`src/rtl/scan_ctrl_pkg.sv`:
```
// Shared constants for the scan-chain controller: default chain length and FSM state codes.
package scan_ctrl_pkg;

  localparam int CHAIN_LEN_DEFAULT = 8;

  localparam logic [2:0] ST_IDLE      = 3'd0;
  localparam logic [2:0] ST_SHIFT_IN  = 3'd1;
  localparam logic [2:0] ST_CAPTURE   = 3'd2;
  localparam logic [2:0] ST_SHIFT_OUT = 3'd3;
  localparam logic [2:0] ST_DONE      = 3'd4;

endpackage

```
`src/rtl/scan_bit_counter.sv`:
```
// Bit counter for the shift phases: clears on request, counts when enabled,
// flags the last bit position of the chain.
module scan_bit_counter #(
  parameter int CHAIN_LEN = 8,
  parameter int CNT_W     = $clog2(CHAIN_LEN)
) (
  input  logic             clk,
  input  logic             r,
  input  logic             i_clear,
  input  logic             i_enable,
  output logic [CNT_W-1:0] o_count,
  output logic             o_tc
);

  logic [CNT_W-1:0] r_count;

  // NOTE: sequential state always uses non-blocking assignments so every
  // register samples pre-edge values regardless of block ordering.
  always_ff @(posedge clk) begin
    if (r || i_clear) begin
      r_count <= '0;
    end else if (i_enable) begin
      r_count <= r_count + CNT_W'(1);
    end
  end

  assign o_count = r_count;
  assign o_tc    = (r_count == CNT_W'(CHAIN_LEN - 1));

endmodule

```
`src/rtl/scan_chain_ctrl.sv`:
```
// Scan-chain sequencer: shifts a pattern in LSB first, pulses a functional
// capture, shifts the response out into result, then signals done.
module scan_chain_ctrl
  import scan_ctrl_pkg::*;
#(
  parameter int CHAIN_LEN = CHAIN_LEN_DEFAULT
) (
  input  logic                 clk,
  input  logic                 r,
  input  logic                 start,
  input  logic                 abort,
  input  logic [CHAIN_LEN-1:0] pattern,
  input  logic                 scan_out,
  output logic                 scan_en,
  output logic                 scan_in,
  output logic                 capture,
  output logic                 busy,
  output logic                 done,
  output logic [CHAIN_LEN-1:0] result
);

  localparam int CNT_W = $clog2(CHAIN_LEN);

  logic [2:0]           r_state;
  logic [2:0]           w_next;
  logic [CNT_W-1:0]     w_count;
  logic                 w_tc;
  logic                 w_state_change;
  logic                 w_cnt_en;
  logic [CHAIN_LEN-1:0] w_captured;

  logic [CHAIN_LEN-1:0] r_pattern;
  logic [CHAIN_LEN-1:0] r_shift_out;
  logic [CHAIN_LEN-1:0] r_result;
  logic                 r_scan_en;
  logic                 r_scan_in;
  logic                 r_capture;
  logic                 r_busy;
  logic                 r_done;

  // NOTE: every combinational output gets a default first, so no path can
  // leave it unassigned and infer a latch.
  always_comb begin
    w_next = r_state;
    case (r_state)
      ST_IDLE:      if (start)   w_next = ST_SHIFT_IN;
      ST_SHIFT_IN:  if (w_tc)    w_next = ST_CAPTURE;
      ST_CAPTURE:                w_next = ST_SHIFT_OUT;
      ST_SHIFT_OUT: if (w_tc)    w_next = ST_DONE;
      ST_DONE:                   w_next = ST_IDLE;
      default:                   w_next = ST_IDLE;
    endcase
    // abort wins everywhere, including over start in IDLE
    if (abort) w_next = ST_IDLE;
  end

  assign w_state_change = (w_next != r_state);
  assign w_cnt_en       = (r_state == ST_SHIFT_IN) || (r_state == ST_SHIFT_OUT);

  scan_bit_counter #(
    .CHAIN_LEN (CHAIN_LEN),
    .CNT_W     (CNT_W)
  ) u_bit_counter (
    .clk      (clk),
    .r        (r),
    .i_clear  (w_state_change),
    .i_enable (w_cnt_en),
    .o_count  (w_count),
    .o_tc     (w_tc)
  );

  // Response word with the bit currently on scan_out merged in at its position.
  always_comb begin
    w_captured          = r_shift_out;
    w_captured[w_count] = scan_out;
  end

  // Outputs are decoded from the next state so they line up with the state register.
  always_ff @(posedge clk) begin
    if (r) begin
      r_state     <= ST_IDLE;
      r_pattern   <= '0;
      r_shift_out <= '0;
      r_result    <= '0;
      r_scan_en   <= 1'b0;
      r_scan_in   <= 1'b0;
      r_capture   <= 1'b0;
      r_busy      <= 1'b0;
      r_done      <= 1'b0;
    end else begin
      r_state   <= w_next;
      r_scan_en <= (w_next == ST_SHIFT_IN) || (w_next == ST_SHIFT_OUT);
      r_capture <= (w_next == ST_CAPTURE);
      r_busy    <= (w_next != ST_IDLE);
      r_done    <= (w_next == ST_DONE);
      r_scan_in <= 1'b0;

      if (r_state == ST_IDLE && w_next == ST_SHIFT_IN) begin
        r_pattern <= pattern;
        r_scan_in <= pattern[0];
      end else if (r_state == ST_SHIFT_IN && w_next == ST_SHIFT_IN) begin
        r_scan_in <= r_pattern[w_count + CNT_W'(1)];
      end

      if (r_state == ST_SHIFT_OUT) begin
        r_shift_out <= w_captured;
      end
      // Commit only on a completed run so an abort leaves result untouched.
      if (w_next == ST_DONE) begin
        r_result <= w_captured;
      end
    end
  end

  assign scan_en = r_scan_en;
  assign scan_in = r_scan_in;
  assign capture = r_capture;
  assign busy    = r_busy;
  assign done    = r_done;
  assign result  = r_result;

endmodule

```
`config.mk`:
```
export PLATFORM = asap7
export DESIGN_NAME = scan_chain_ctrl
export DESIGN_NICKNAME = d
export VERILOG_FILES = /design/src/rtl/scan_ctrl_pkg.sv /design/src/rtl/scan_bit_counter.sv /design/src/rtl/scan_chain_ctrl.sv
export SDC_FILE = /design/constraint.sdc
export NUM_CORES = 1
export LEC_CHECK = 0
export BUFFER_PORTS_ARGS = -buffer_cell BUFx4_ASAP7_75t_R
export CORE_MARGIN = 1.2
export CORE_UTILIZATION = 50
export CORNER = BC
export DETAILED_ROUTE_END_ITERATION = 7
export HOLD_SLACK_MARGIN = 6.0
export PLACE_DENSITY = 0.73
export SYNTH_ARGS = -nofsm -noshare
export SYNTH_HDL_FRONTEND = slang
export SYNTH_SLANG_ARGS = --single-unit
```
`constraint.sdc`:
```
# times in ps, capacitances in fF
create_clock -name clk -period 435 [get_ports clk]
set_input_delay 65.25 -clock clk [delete_from_list [all_inputs] [get_ports clk]]
set_output_delay 65.25 -clock clk [all_outputs]
set_load 5 [all_outputs]
```
# == Word-level counts from Yosys, hierarchy flattened ==
# Index checks and enable logic that the tools add are counted.
# word_totals
reg_bits,35
input_bits,13
output_inout_bits,13
elab_cells,43
# op_classes
n_addsub,1
order_cmp,3
eq_ne,9
muxes,12
reduce_logical,8
# ops
cell,n
$eq 3x2->1 const B,4
$mux 3,4
$pmux 3 s4,1
$bwmux 8,1
$lt 3x4->1 const B,2
$eq 3x1->1 const B,2
$eq 3x3->1 const B,2
$mux 1,4
$add 3x1->3 const B,1
$bmux 1 s3,1
$demux 1 s3,1
$ge 3x1->1 const B,1
$logic_and 1x1->1,3
$logic_not 3->1,1
$logic_or 1x1->1,3
$ne 3x3->1,1
$reduce_bool 3->1,1

# == Depth between registers and ports, before layout ==
# Gate-level depths: netlist of the first run.
# depth
ltp_word,8
mapped_depth,7
ltp_nobuf,5

# == Hierarchy ==
# From an unflattened synthesis of the first run, not the netlist that was laid out.
# unflattened
cells_unflattened,190
hier_area_um2,23.722
# by_module_without_submodules
module,instances,cells_each,area_per_inst_um2
scan_chain_ctrl,1,171,21.462
scan_bit_counter,1,19,2.260

# == Worst setup path after synthesis of the first run ==
# OpenSTA, ideal clock, no wires.
# synth_path
kind,flip-flop to flip-flop
start,reg u_bit_counter.r_count[1] (netlist: u_bit_counter.o_count[1])
end,reg r_busy (netlist: busy)
setup_ps,14.9
arrival_ps,172.7
t_required_ps,420.1
slack_ps,247.4
path_stages_with_launch,8
period_less_slack_ps,187.6
cell_sequence,DFFHQNx1 BUFx6f OR3x2 OR5x1 OR2x2 BUFx12f INVx8 OR3x2
# synth_between
elab_chain_cells,5
# synth_lines
item,line_no,rtl
from (decl),scan_bit_counter.sv:15,logic [CNT_W-1:0] r_count;
from (signal assigned),scan_bit_counter.sv:23,r_count <= r_count + CNT_W'(1);
$eq 3x3->1 *,scan_bit_counter.sv:28,assign o_tc = (r_count == CNT_W'(CHAIN_LEN - 1));
$mux 3 (on tied branches),"scan_chain_ctrl.sv:49, scan_chain_ctrl.sv:47",
$pmux 3 s4 *,scan_chain_ctrl.sv:45,case (r_state)
$mux 3 *,scan_chain_ctrl.sv:54,if (abort) w_next = ST_IDLE;
$reduce_bool 3->1 *,scan_chain_ctrl.sv:94,r_busy <= (w_next != ST_IDLE);
to (signal assigned),scan_chain_ctrl.sv:94,
to (decl),scan_chain_ctrl.sv:38,logic r_busy;
# Mark *: on every way between the ends. The rest lies on a longest branch, timed or not.
# A chain may end at the register's enable or synchronous reset.

# == Worst setup path in the final report of the first run ==
# layout_path
start,reg u_bit_counter.r_count[1] (netlist: u_bit_counter.o_count[1])
end,reg r_result[1] (netlist: result[1])
# layout_between
elab_chain_cells,5
# layout_lines
item,line_no,rtl
"$lt 3x4->1 (implied by the code), or another cell as far along",scan_chain_ctrl.sv:75,w_captured[w_count] = scan_out;
"$logic_and 1x1->1 (implied by the code), or another cell as far along",scan_chain_ctrl.sv:75,
$mux 1 (implied by the code) / $pmux 3 s4 (equally long branches),"scan_chain_ctrl.sv:75, scan_chain_ctrl.sv:45",
$demux 1 s3 / $mux 3 (equally long branches),"scan_chain_ctrl.sv:75, scan_chain_ctrl.sv:54",
$bwmux 8 / $eq 3x3->1 (equally long branches),"scan_chain_ctrl.sv:75, scan_chain_ctrl.sv:109",
to (signal assigned),scan_chain_ctrl.sv:110,r_result <= w_captured;
to (decl),scan_chain_ctrl.sv:34,logic [CHAIN_LEN-1:0] r_result;
# Parallel ways exist; a longest one is shown, timed or not.

==> results of run 1 <==
through the flow:
step | setup WS, ps | std cells
after floorplan | 247 | 175
after global placement | 212 | 235
after detailed placement | 210 | 235
after CTS | 210 | 243
after global routing | 202 | 243
final | 209 | 243
cell families (layout without fill, tap and decap cells):
family / count (synthesis) / count (layout)
simple gates: 55 / 55
compound gates: 42 / 42
buf+inv: 41 / 61
flops: 32 / 32
xor+xnor: 5 / 5
layout by cell type, fill, tap and decap left out, drive strengths merged, types with 4 or more instances in the layout:
| master | instances |
|---|---|
| AND2 | 8 |
| AND3 | 9 |
| AND4 | 4 |
| AO21 | 5 |
| AOI211 | 7 |
| BUF | 33 |
| DFFHQN | 32 |
| INV | 28 |
| NAND2 | 10 |
| OA21 | 4 |
| OA211 | 13 |
| OAI22 | 7 |
| OR2 | 6 |
| OR3 | 7 |
| OR4 | 5 |
| XNOR2 | 5 |
cell usage after synthesis, drive strengths merged:
library cell   n
DFFHQN        32
INV           28
BUF           13
OA211         13
NAND2         10
AND3           9
AND2           8
AOI211         7
OAI22          7
OR3            7
OR2            6
AO21           5
OR4            5
XNOR2          5
AND4           4
OA21           4
AO32           2
NOR2           2
OA31           2
OAI21          2
OR5            2
AND5           1
NOR3           1
routing by layer:
layer / vias to the layer above / wire, um
M1: 640 / -
M2: 830 / 166
M3: 74 / 196
M4: 17 / 32
M5: 0 / 16
M6: 0 / 0
M7: - / 0
worst max-delay path, cell delays in order, from the launching register on:
cell      delay, ps
DFFHQNx1         78
OR3x2            37
OR5x1            41
OR2x2            37
OAI22x1          16
flip-flops by register name (all words and copies together) (netlist names):
signal and flops:
u_bit_counter.o_count 3, capture 1, r_shift_out 7, result 8
busy 1, scan_en 1, r_state 2, r_pattern 8
scan_in 1
path summary, 6_finish.rpt:
path	slack (ps)	to	depth (start not counted)	start
setup / recovery	209	result[1]	4	u_bit_counter.o_count[1]
setup reg to reg	209	result[1]	4	u_bit_counter.o_count[1]
hold / removal	35	result[7]	1	result[7]
hold reg to reg	35	result[7]	1	result[7]
cell type report:
type	instances	area [um^2]
flip-flops and latches	32	9.33
repair buffers	25	2.55
clock buffers	8	0.627
well taps	48	1.40
inverters	28	1.34
fillers	247	17.0
multi-input cells	102	11.5
power by group:
part,internal [mW],switching (mW)
clock network,0.0268,0.0364
logic,0.0110,0.0102
registers,0.113,0.00211
==> key figures, run 1 <==
Die
  – Starting Density: 53.5%
  – Core area: 43.7 um^2
  – Row Count: 24
  – Die width: 9.24 um
  – Die area: 85.4 um^2
  – Die Y-Extent: 9.24 um
  – IO Count: 26

Timing
  – Max-slew violation count: 0
  – Hold Slack: 35.5 ps
  – Setup Viol. Count Final: 0
  – Setup Skew: 3.11 ps
  – Final Cycle Share: 51.9%
  – Worst Tran Pin Value: 105 ps
  – Max-Slew Margin vs Limit: 67.3%
  – Fin crit period: 226 ps
  – Fmax achieved: 4430 MHz
  – Unrepaired setup endpoints after global routing: no
  – Fin. Hold Viols: 0
  – Final TNS setup: 0 ps

Drt
  – DRT Pass-1 Iters: 2
  – Initial drt markers: 38
  – Mean routed wirelength per cell: 1.70 um
  – WL final: 412 um
  – Via Count: 1561
  – Post-DR vias/cell: 6.42
  – Post-DRT Antenna Nets: 0
  – DRC: 0

Synth
  – Cell variety after synth: 30
  – Adder-cell share of the synthesized area: 0%
  – Yosys reg bits: 32
  – Yosys warnings: 1
  – Syn Nets: 188
  – Synth area leader: DFFHQNx1
  – Largest cells by area after synthesis: DFFHQNx1 40%, OA211x2 6.5%, AOI211x1 5.2%, INVx1 4.9%, OAI22x1 4.4%
  – Main combinational cell family by area after synthesis: compound AO/OA/AOI/OAI gates
  – Synthesized-area fraction occupied by and/or/nand/nor cells: 22.2%
  – Post-Syn Instances: 175
  – Post-synthesis compound-gate area fraction: 23.6%
  – Xor and xnor area share after synthesis: 3.43%
  – Seq/Total Area, Yosys: 39.9%
  – Area share of the largest cell type after synthesis: 39.9%
  – Synthesized cell area: 23.4 um^2
  – Syn avg cell area: 0.134 um^2

Place
  – Detailed Place HPWL: 312 um
  – Port-buffer cells: 25
  – GPL Wtd Cong: 0.497
  – Post-DP Area: 26.1 um^2

Global route
  – Largest net degree at the start of global routing: 19
  – Vias in the first global route: 1557
  – M2 Use GR: 13.8%
  – Total gr overflow: 0
  – Most crowded layer after global routing: M2
  – M3 usage: 11.7%
  – Total track usage: 6.20%
  – M4 usage: 2.53%
  – First-pass GRT wire length: 697 um

Clock network
  – CTS Buf Count: 5
  – Clock Sinks: 32
  – CTS tree: built
  – Setup Buffers After CTS: 0
  – Clock-pin slew on the worst setup and hold paths: 22 ps
  – H-tree levels: 2
  – Root Buffer: BUFx2
  – Bufs on Longest Clock Path: 2
  – # resized after CTS: 0
  – Post-CTS Hold Fix Bufs: 0
  – Clock latency on the worst-skew pair: 37 ps

Power
  – Leakage: 16.5 nW
  – Power Total: 200 uW
  – Power Density: 7460 nW/um^2
  – Peak VDD IR: 1.58 mV

Finish
  – Finished layout cell area: 26.8 um^2
  – Layout cell share with drive strength beyond 1: 39.0%
  – Nets: 207
  – Area Overhead vs Synth: 14.3%
  – Final Util: 61.2%
  – Ant diodes: 0

Critical path
  – CP startpoint kind: register
  – Kind of critical path: register to register
  – Worst EP required: 459 ps
  – Worst-path maximum fanout: 18
  – Crit path capture type: register
  – Critical path arrival: 250 ps

Flow run
  – Max Cap Viol: 0

Status
  – Status: finished, final reports clean

Hold path
  – Hold WC Path Type: register to register
Power figures use the tool's default switching activity.
==> run 2: changes to the inputs <==
Settings changed: ABC_AREA from default to 1, PLACE_DENSITY 0.73 to 0.72.
Clock period 435 ps to 235 ps, I/O delays scaled along.
==> run 2 against run 1 <==
Against the previous run:
- utilization up 1.0 points
- final cell count up 14%
- via count up 0.64%
- sequential power up 93%
==> key figures, run 2 <==
Die
  – Die Y-Extent: 9.52 um (+3.0%)
  – Starting Density: 53.1% (-0.40 points)
  – Die width: 9.52 um (+3.0%)
  – Die area: 90.6 um^2 (+6.2%)
  – Row Count: 25 (+4.2%)
  – IO Count: 26 (unchanged)
  – Core area: 47.7 um^2 (+9.2%)

Synth
  – Most frequent cell after synthesis: DFFHQNx1
  – Yosys reg bits: 33 (+3.1%)
  – Largest cells by area after synthesis: DFFHQNx1 38%, AOI21x1 9.2%, OAI21x1 8.3%, NAND2x1 7.9%, NOR2x1 7.2%
  – Synthesized cell area: 25.4 um^2 (+8.4%)
  – Post-synth top cells: 33 x DFFHQNx1, 23 x INVx1, 23 x NAND2x1, 21 x NOR2x1, 20 x AOI21x1
  – Synthesized-area fraction occupied by and/or/nand/nor cells: 27.3% (+5.1 points)
  – Synth Flop Type: DFFHQNx1
  – Main combinational cell family by area after synthesis: simple AND/OR/NAND/NOR gates
  – Cell variety after synth: 26 (-13%)
  – Xor and xnor area share after synthesis: 1.90% (-1.5 points)
  – Synth area leader: DFFHQNx1
  – Post-Syn Instances: 195 (+11%)
  – FFs w/ async S/R, synth: 0% (unchanged)
  – Adder-cell share of the synthesized area: 0% (unchanged)
  – Post-synthesis compound-gate area fraction: 24.9% (+1.3 points)
  – Syn Nets: 208 (+11%)
  – Yosys warnings: 1 (unchanged)
  – Area share of the largest cell type after synthesis: 38.0% (-1.9 points)
  – Seq/Total Area, Yosys: 38.0% (-1.9 points)
  – Syn avg cell area: 0.130 um^2 (-2.8%)

Drt
  – WL final: 420 um (+1.9%)
  – DRC: 0 (unchanged)
  – Initial drt markers: 18 (-53%)
  – Via Count: 1571 (+0.64%)
  – Post-DRT Antenna Nets: 0 (unchanged)
  – Mean routed wirelength per cell: 1.52 um (-10%)
  – DRT Pass-1 Iters: 2 (unchanged)
  – Post-DR vias/cell: 5.69 (-11%)

Timing
  – Fin. Hold Viols: 0 (unchanged)
  – Final TNS setup: 0 ps (unchanged)
  – Worst Tran Pin Value: 63.9 ps (-40.9 ps)
  – Fin crit period: 201 ps (-25.3 ps)
  – Setup Skew: 3.01 ps (-0.0994 ps)
  – Unrepaired setup endpoints after global routing: no
  – Setup Viol. Count Final: 0 (unchanged)
  – Max-Slew Margin vs Limit: 80.0% (+13 points)
  – Max-slew violation count: 0 (unchanged)
  – Final Cycle Share: 85.4% (+33 points)
  – Fmax achieved: 4980 MHz (+13%)

Finish
  – Ant diodes: 0 (unchanged)
  – Layout cell share with drive strength beyond 1: 25.2% (-14 points)
  – Layout Cells excl Fill: 276 (+14%)
  – Commonest non-fill, non-tap cell in the layout: DFFHQNx1
  – Nets: 238 (+15%)
  – Most frequent cells in the layout: 33 x DFFHQNx1, 25 x BUFx4, 23 x INVx1, 23 x NAND2x1, 21 x NOR2x1
  – Area Overhead vs Synth: 17.1%

Global route
  – Total track usage: 6.27% (+0.063 points)
  – Total gr overflow: 0 (unchanged)
  – First-pass GRT wire length: 706 um (+1.3%)
  – Vias in the first global route: 1574 (+1.1%)
  – Largest net degree at the start of global routing: 15 (-4)

Status
  – Status: finished, final reports clean

Place
  – GPL Wtd Cong: 0.510 (+2.5%)
  – # placed instances: 268 (+14%)
  – Port-buffer cells: 25 (unchanged)
  – Detailed Place HPWL: 359 um (+15%)

Hold path
  – Hold WC Path Type: input pin to register
  – Worst hold path depth: 3 (+2)

Clock network
  – Clock-pin slew on the worst setup and hold paths: 22 ps (about the same)
  – CTS tree: built
  – Post-CTS Hold Fix Bufs: 0 (unchanged)
  – Clock latency on the worst-skew pair: 37 ps (about the same)
  – H-tree levels: 2 (unchanged)
  – Bufs on Longest Clock Path: 2 (unchanged)
  – Setup Buffers After CTS: 0 (unchanged)
  – # resized after CTS: 0 (unchanged)
  – Root Buffer: BUFx2
  – CTS Buf Count: 5 (unchanged)
  – Clock Sinks: 33 (+3.1%)

Power
  – Leakage: 17.7 nW (+7.0%)
  – Peak VDD IR: 2.94 mV (+86%)
  – Power Density: 13400 nW/um^2 (+79%)

Critical path
  – Worst-path maximum fanout: 9 (-9)
  – Critical path depth in cells: 7 (+3)
  – Worst EP required: 271 ps (-188 ps)
  – CP peak stage delay: 61 ps (-17 ps)
  – Critical path arrival: 237 ps (-13 ps)
  – Top cell family by delay on the critical path: simple AND/OR/NAND/NOR gates
  – CP startpoint kind: register
  – Worst Path Buf+Inv: 1 (+1)
  – Critical-path top delay cell: DFFHQNx1
  – Crit path capture type: register
  – Kind of critical path: register to register
  – CP most frequent cell: NAND2x2
  – CP cell instances: NOR2x2, NAND2x2, INVx3, NAND2x1, NOR2x1, NAND2x2, OAI21x1
  – Reg2reg path depth: 7 (+3)

Flow run
  – Max Cap Viol: 0 (unchanged)
-- run 2: area by class of cell --
type / instances / area [um^2]
clock buffers: 7 / 0.554
inverters: 27 / 1.30
well taps: 50 / 1.46
flip-flops and latches: 33 / 9.62
fillers: 261 / 18.1
repair buffers: 30 / 2.99
clock inverters: 1 / 0.0729
multi-input cells: 128 / 13.7
-- run 2: worst paths after layout --
kind	start	endpoint	slack, ps
worst max-delay path	scan_en	result[5]	34
worst min-delay path	pattern[3]	r_pattern[3]	14
worst max register to register	scan_en	result[5]	34
worst min register to register	r_pattern[2]	r_pattern[2]	37
-- run 2: tightest hold or removal path: stages --
cell     delay, ps
BUFx4           16
OAI21x1          8
AOI21x1          5
-- run 2: per-stage QoR --
stage	total power [mW]	hold slack (ps)	setup WS, ps	area [um^2]	util [%]
floorplan	0.274	34.7	38.1	25.4	-
global placement	0.286	35.6	33.9	29.1	60.9
detailed placement	0.287	36.2	28.7	29.1	60.9
CTS	0.399	13.7	34.1	29.7	62.2
global route	0.408	12.2	22.8	29.7	62.2
finish	0.397	13.7	34.3	29.7	62.2
-- run 2: metal layers --
layer,wire [um],share of wire [%],vias to the layer above,GRT usage (%)
M7,0,0,-,0
M5,17,4.0,0,2.28
M1,-,-,683,-
M4,33,7.9,19,2.69
M2,165,39,806,13.4
M6,0,0,0,0
M3,203,48,63,12.2
-- run 2: logic make-up after synthesis --
family          count (synthesis)
xor+xnor                        3
flops                          33
buf+inv                        34
simple gates                   66
compound gates                 59
-- run 2: where the power goes --
part | leakage, nW | total (mW) | switching (mW) | internal, mW
logic | 11.9 | 0.0560 | 0.0341 | 0.0219
clock network | 0.397 | 0.119 | 0.0723 | 0.0465
registers | 5.41 | 0.222 | 0.00498 | 0.217
total | 17.7 | 0.397 | 0.111 | 0.285
==> run 3: changes to the inputs <==
Settings changed: ABC_AREA 1 to default, CELL_PAD_IN_SITES_DETAIL_PLACEMENT from default to 1, CELL_PAD_IN_SITES_GLOBAL_PLACEMENT from default to 1, CORE_UTILIZATION 50 to 45, PLACE_DENSITY 0.72 to default, PLACE_DENSITY_LB_ADDON from default to 0.1.
==> run 3 against run 2 <==
Against the previous run:
- wire length grew 4.0%
- die area increased by 1.9%
- clock skew up 0.079 ps
- worst hold slack worse by 0.059 ps
- largest power group unchanged
- largest cell class unchanged
- first-iteration DRC count grew 94%
- final cell count decreased by 9.4%
==> key figures, run 3 (synthesized netlist as in run 1, its figures left out) <==
Place
  – Post-DP Area: 26.5 um^2 (-8.8%)
  – GPL Wtd Cong: 0.508 (-0.39%)
  – Detailed Place HPWL: 325 um (-9.4%)
  – Port-buffer cells: 25 (unchanged)

Clock network
  – Root Buffer: BUFx2
  – CTS tree: built
  – CTS Buf Count: 5 (unchanged)
  – # resized after CTS: 0 (unchanged)
  – Bufs on Longest Clock Path: 2 (unchanged)
  – H-tree levels: 2 (unchanged)
  – Setup Buffers After CTS: 0 (unchanged)
  – Post-CTS Hold Fix Bufs: 0 (unchanged)
  – Clock latency on the worst-skew pair: 37 ps (about the same)
  – Clock-pin slew on the worst setup and hold paths: 23 ps (about the same)
  – Clock Sinks: 32 (-3.0%)

Timing
  – Fin crit period: 187 ps (-14.0 ps)
  – Unrepaired setup endpoints after global routing: no
  – Setup Viol. Count Final: 0 (unchanged)
  – Max-slew violation count: 0 (unchanged)
  – Max-Slew Margin vs Limit: 78.2% (-1.8 points)
  – Final Cycle Share: 79.4% (-6.0 points)
  – Setup Skew: 3.09 ps (+0.0793 ps)
  – Fmax achieved: 5360 MHz (+7.5%)
  – Fin. Hold Viols: 0 (unchanged)
  – Final TNS setup: 0 ps (unchanged)
  – Worst Tran Pin Value: 69.6 ps (+5.75 ps)

Die
  – IO Count: 26 (unchanged)
  – Starting Density: 46.8% (-6.3 points)
  – Core area: 50.0 um^2 (+4.8%)
  – Die Y-Extent: 9.61 um (+0.95%)
  – Die width: 9.61 um (+0.95%)
  – Row Count: 26 (+4.0%)
  – Die area: 92.4 um^2 (+1.9%)

Critical path
  – Reg2reg path depth: 4 (-3)
  – Critical path arrival: 216 ps (-21 ps)
  – Worst R2R Setup Slack: 48 ps (+14 ps)
  – Worst Setup EP: r_pattern[2]
  – Kind of critical path: register to register
  – CP startpoint kind: register
  – Worst-path maximum fanout: 12 (+3)
  – Crit path capture type: register
  – Worst EP required: 265 ps (-7 ps)
  – Critical R2R Launch: r_state[2]
  – Critical R2R Capture: r_pattern[2]
  – Worst setup path startpoint: r_state[2]

Drt
  – Initial drt markers: 35 (+17)
  – Via Count: 1597 (+1.7%)
  – Post-DRT Antenna Nets: 0 (unchanged)
  – WL final: 437 um (+4.0%)
  – Mean routed wirelength per cell: 1.75 um (+15%)
  – DRC: 0 (unchanged)
  – Post-DR vias/cell: 6.39 (+12%)
  – DRT Pass-1 Iters: 4 (+2)

Global route
  – Largest net degree at the start of global routing: 18 (+3)
  – Vias in the first global route: 1599 (+1.6%)
  – Total track usage: 6.29% (+0.021 points)
  – First-pass GRT wire length: 715 um (+1.3%)
  – Total gr overflow: 0 (unchanged)

Finish
  – Area Overhead vs Synth: 15.9%
  – Most frequent cells in the layout: 32 x DFFHQNx1, 26 x INVx1, 25 x BUFx4
  – Layout cell share with drive strength beyond 1: 39.9% (+15 points)
  – Commonest non-fill, non-tap cell in the layout: DFFHQNx1
  – Nets: 210 (-12%)
  – Finished layout cell area: 27.1 um^2 (-8.6%)
  – FILL cells: 354 (+36%)
  – Ant diodes: 0 (unchanged)

Power
  – Leakage: 17.0 nW (-4.0%)
  – Power Density: 13800 nW/um^2 (+3.1%)
  – Peak VDD IR: 2.19 mV (-25%)
  – Power Total: 374 uW (-5.8%)

Flow run
  – Max Cap Viol: 0 (unchanged)

Status
  – Status: finished, final reports clean

Hold path
  – Hold WC Path Type: input pin to register
  – Min-Delay Startpoint: r
## run 3: cell types whose count changed in the layout (fill, tap and decap cells not counted), sizes merged, moves of 7 or more
| cell | before | now |
|---|---|---|
| AND2 | 1 | 8 |
| AND3 | 2 | 9 |
| AO21 | 19 | 5 |
| AOI21 | 20 | 0 |
| AOI211 | 0 | 7 |
| NAND2 | 27 | 10 |
| NOR2 | 25 | 2 |
| OA211 | 1 | 13 |
| OAI21 | 18 | 2 |
| OAI22 | 0 | 7 |
| OR3 | 0 | 7 |
## run 3: cell type report
type / count / area [um^2] / area share [%]
clock buffer: 8 / 0.627 / 2.31
inverter: 28 / 1.34 / 4.94
multi-input combinational: 102 / 11.5 / 42.4
sequential: 32 / 9.33 / 34.4
tap: 52 / 1.52 / 5.59
timing repair buffer: 28 / 2.81 / 10.4
## run 3: worst min-delay path by stage
stage | end | cells past startpoint
6_report | r_shift_out[4] | 2
5_1_grt | r_shift_out[4] | 2
4_1_cts | r_shift_out[4] | 2
3_5_place_dp | result[7] | 1
3_3_place_gp | result[7] | 1
2_1_floorplan | result[7] | 1
## run 3: per-layer routing
| layer | vias to the layer above | global-route usage [%] | wire length [um] |
|---|---|---|---|
| M6 | 0 | 0 | 0 |
| M4 | 24 | 2.22 | 22 |
| M5 | 0 | 2.31 | 16 |
| M3 | 57 | 13.7 | 228 |
| M2 | 870 | 12.2 | 169 |
| M1 | 646 | - | - |
| M7 | - | 0 | 0 |
## run 3: power breakdown
group	switching [mW]	internal, mW	leakage [nW]
logic	0.0203	0.0207	11.3
clock network	0.0709	0.0496	0.391
registers	0.00273	0.209	5.25
## run 3: critical path: stages (launching register included)
cell and delay (ps):
DFFHQNx1 57, INVx2 15, OR4x1 50, INVx1 29, OA211x2 25
## run 3: metrics by stage
step / utilization (%) / setup WS [ps] / instances / hold slack (ps)
2_1_floorplan: - / 47.4 / 175 / 34.0
3_3_place_gp: 53.0 / 51.9 / 242 / 34.9
3_5_place_dp: 53.0 / 47.8 / 242 / 35.4
4_1_cts: 54.2 / 48.9 / 250 / 13.4
5_1_grt: 54.2 / 40.3 / 250 / 11.5
6_report: 54.2 / 48.4 / 250 / 13.7
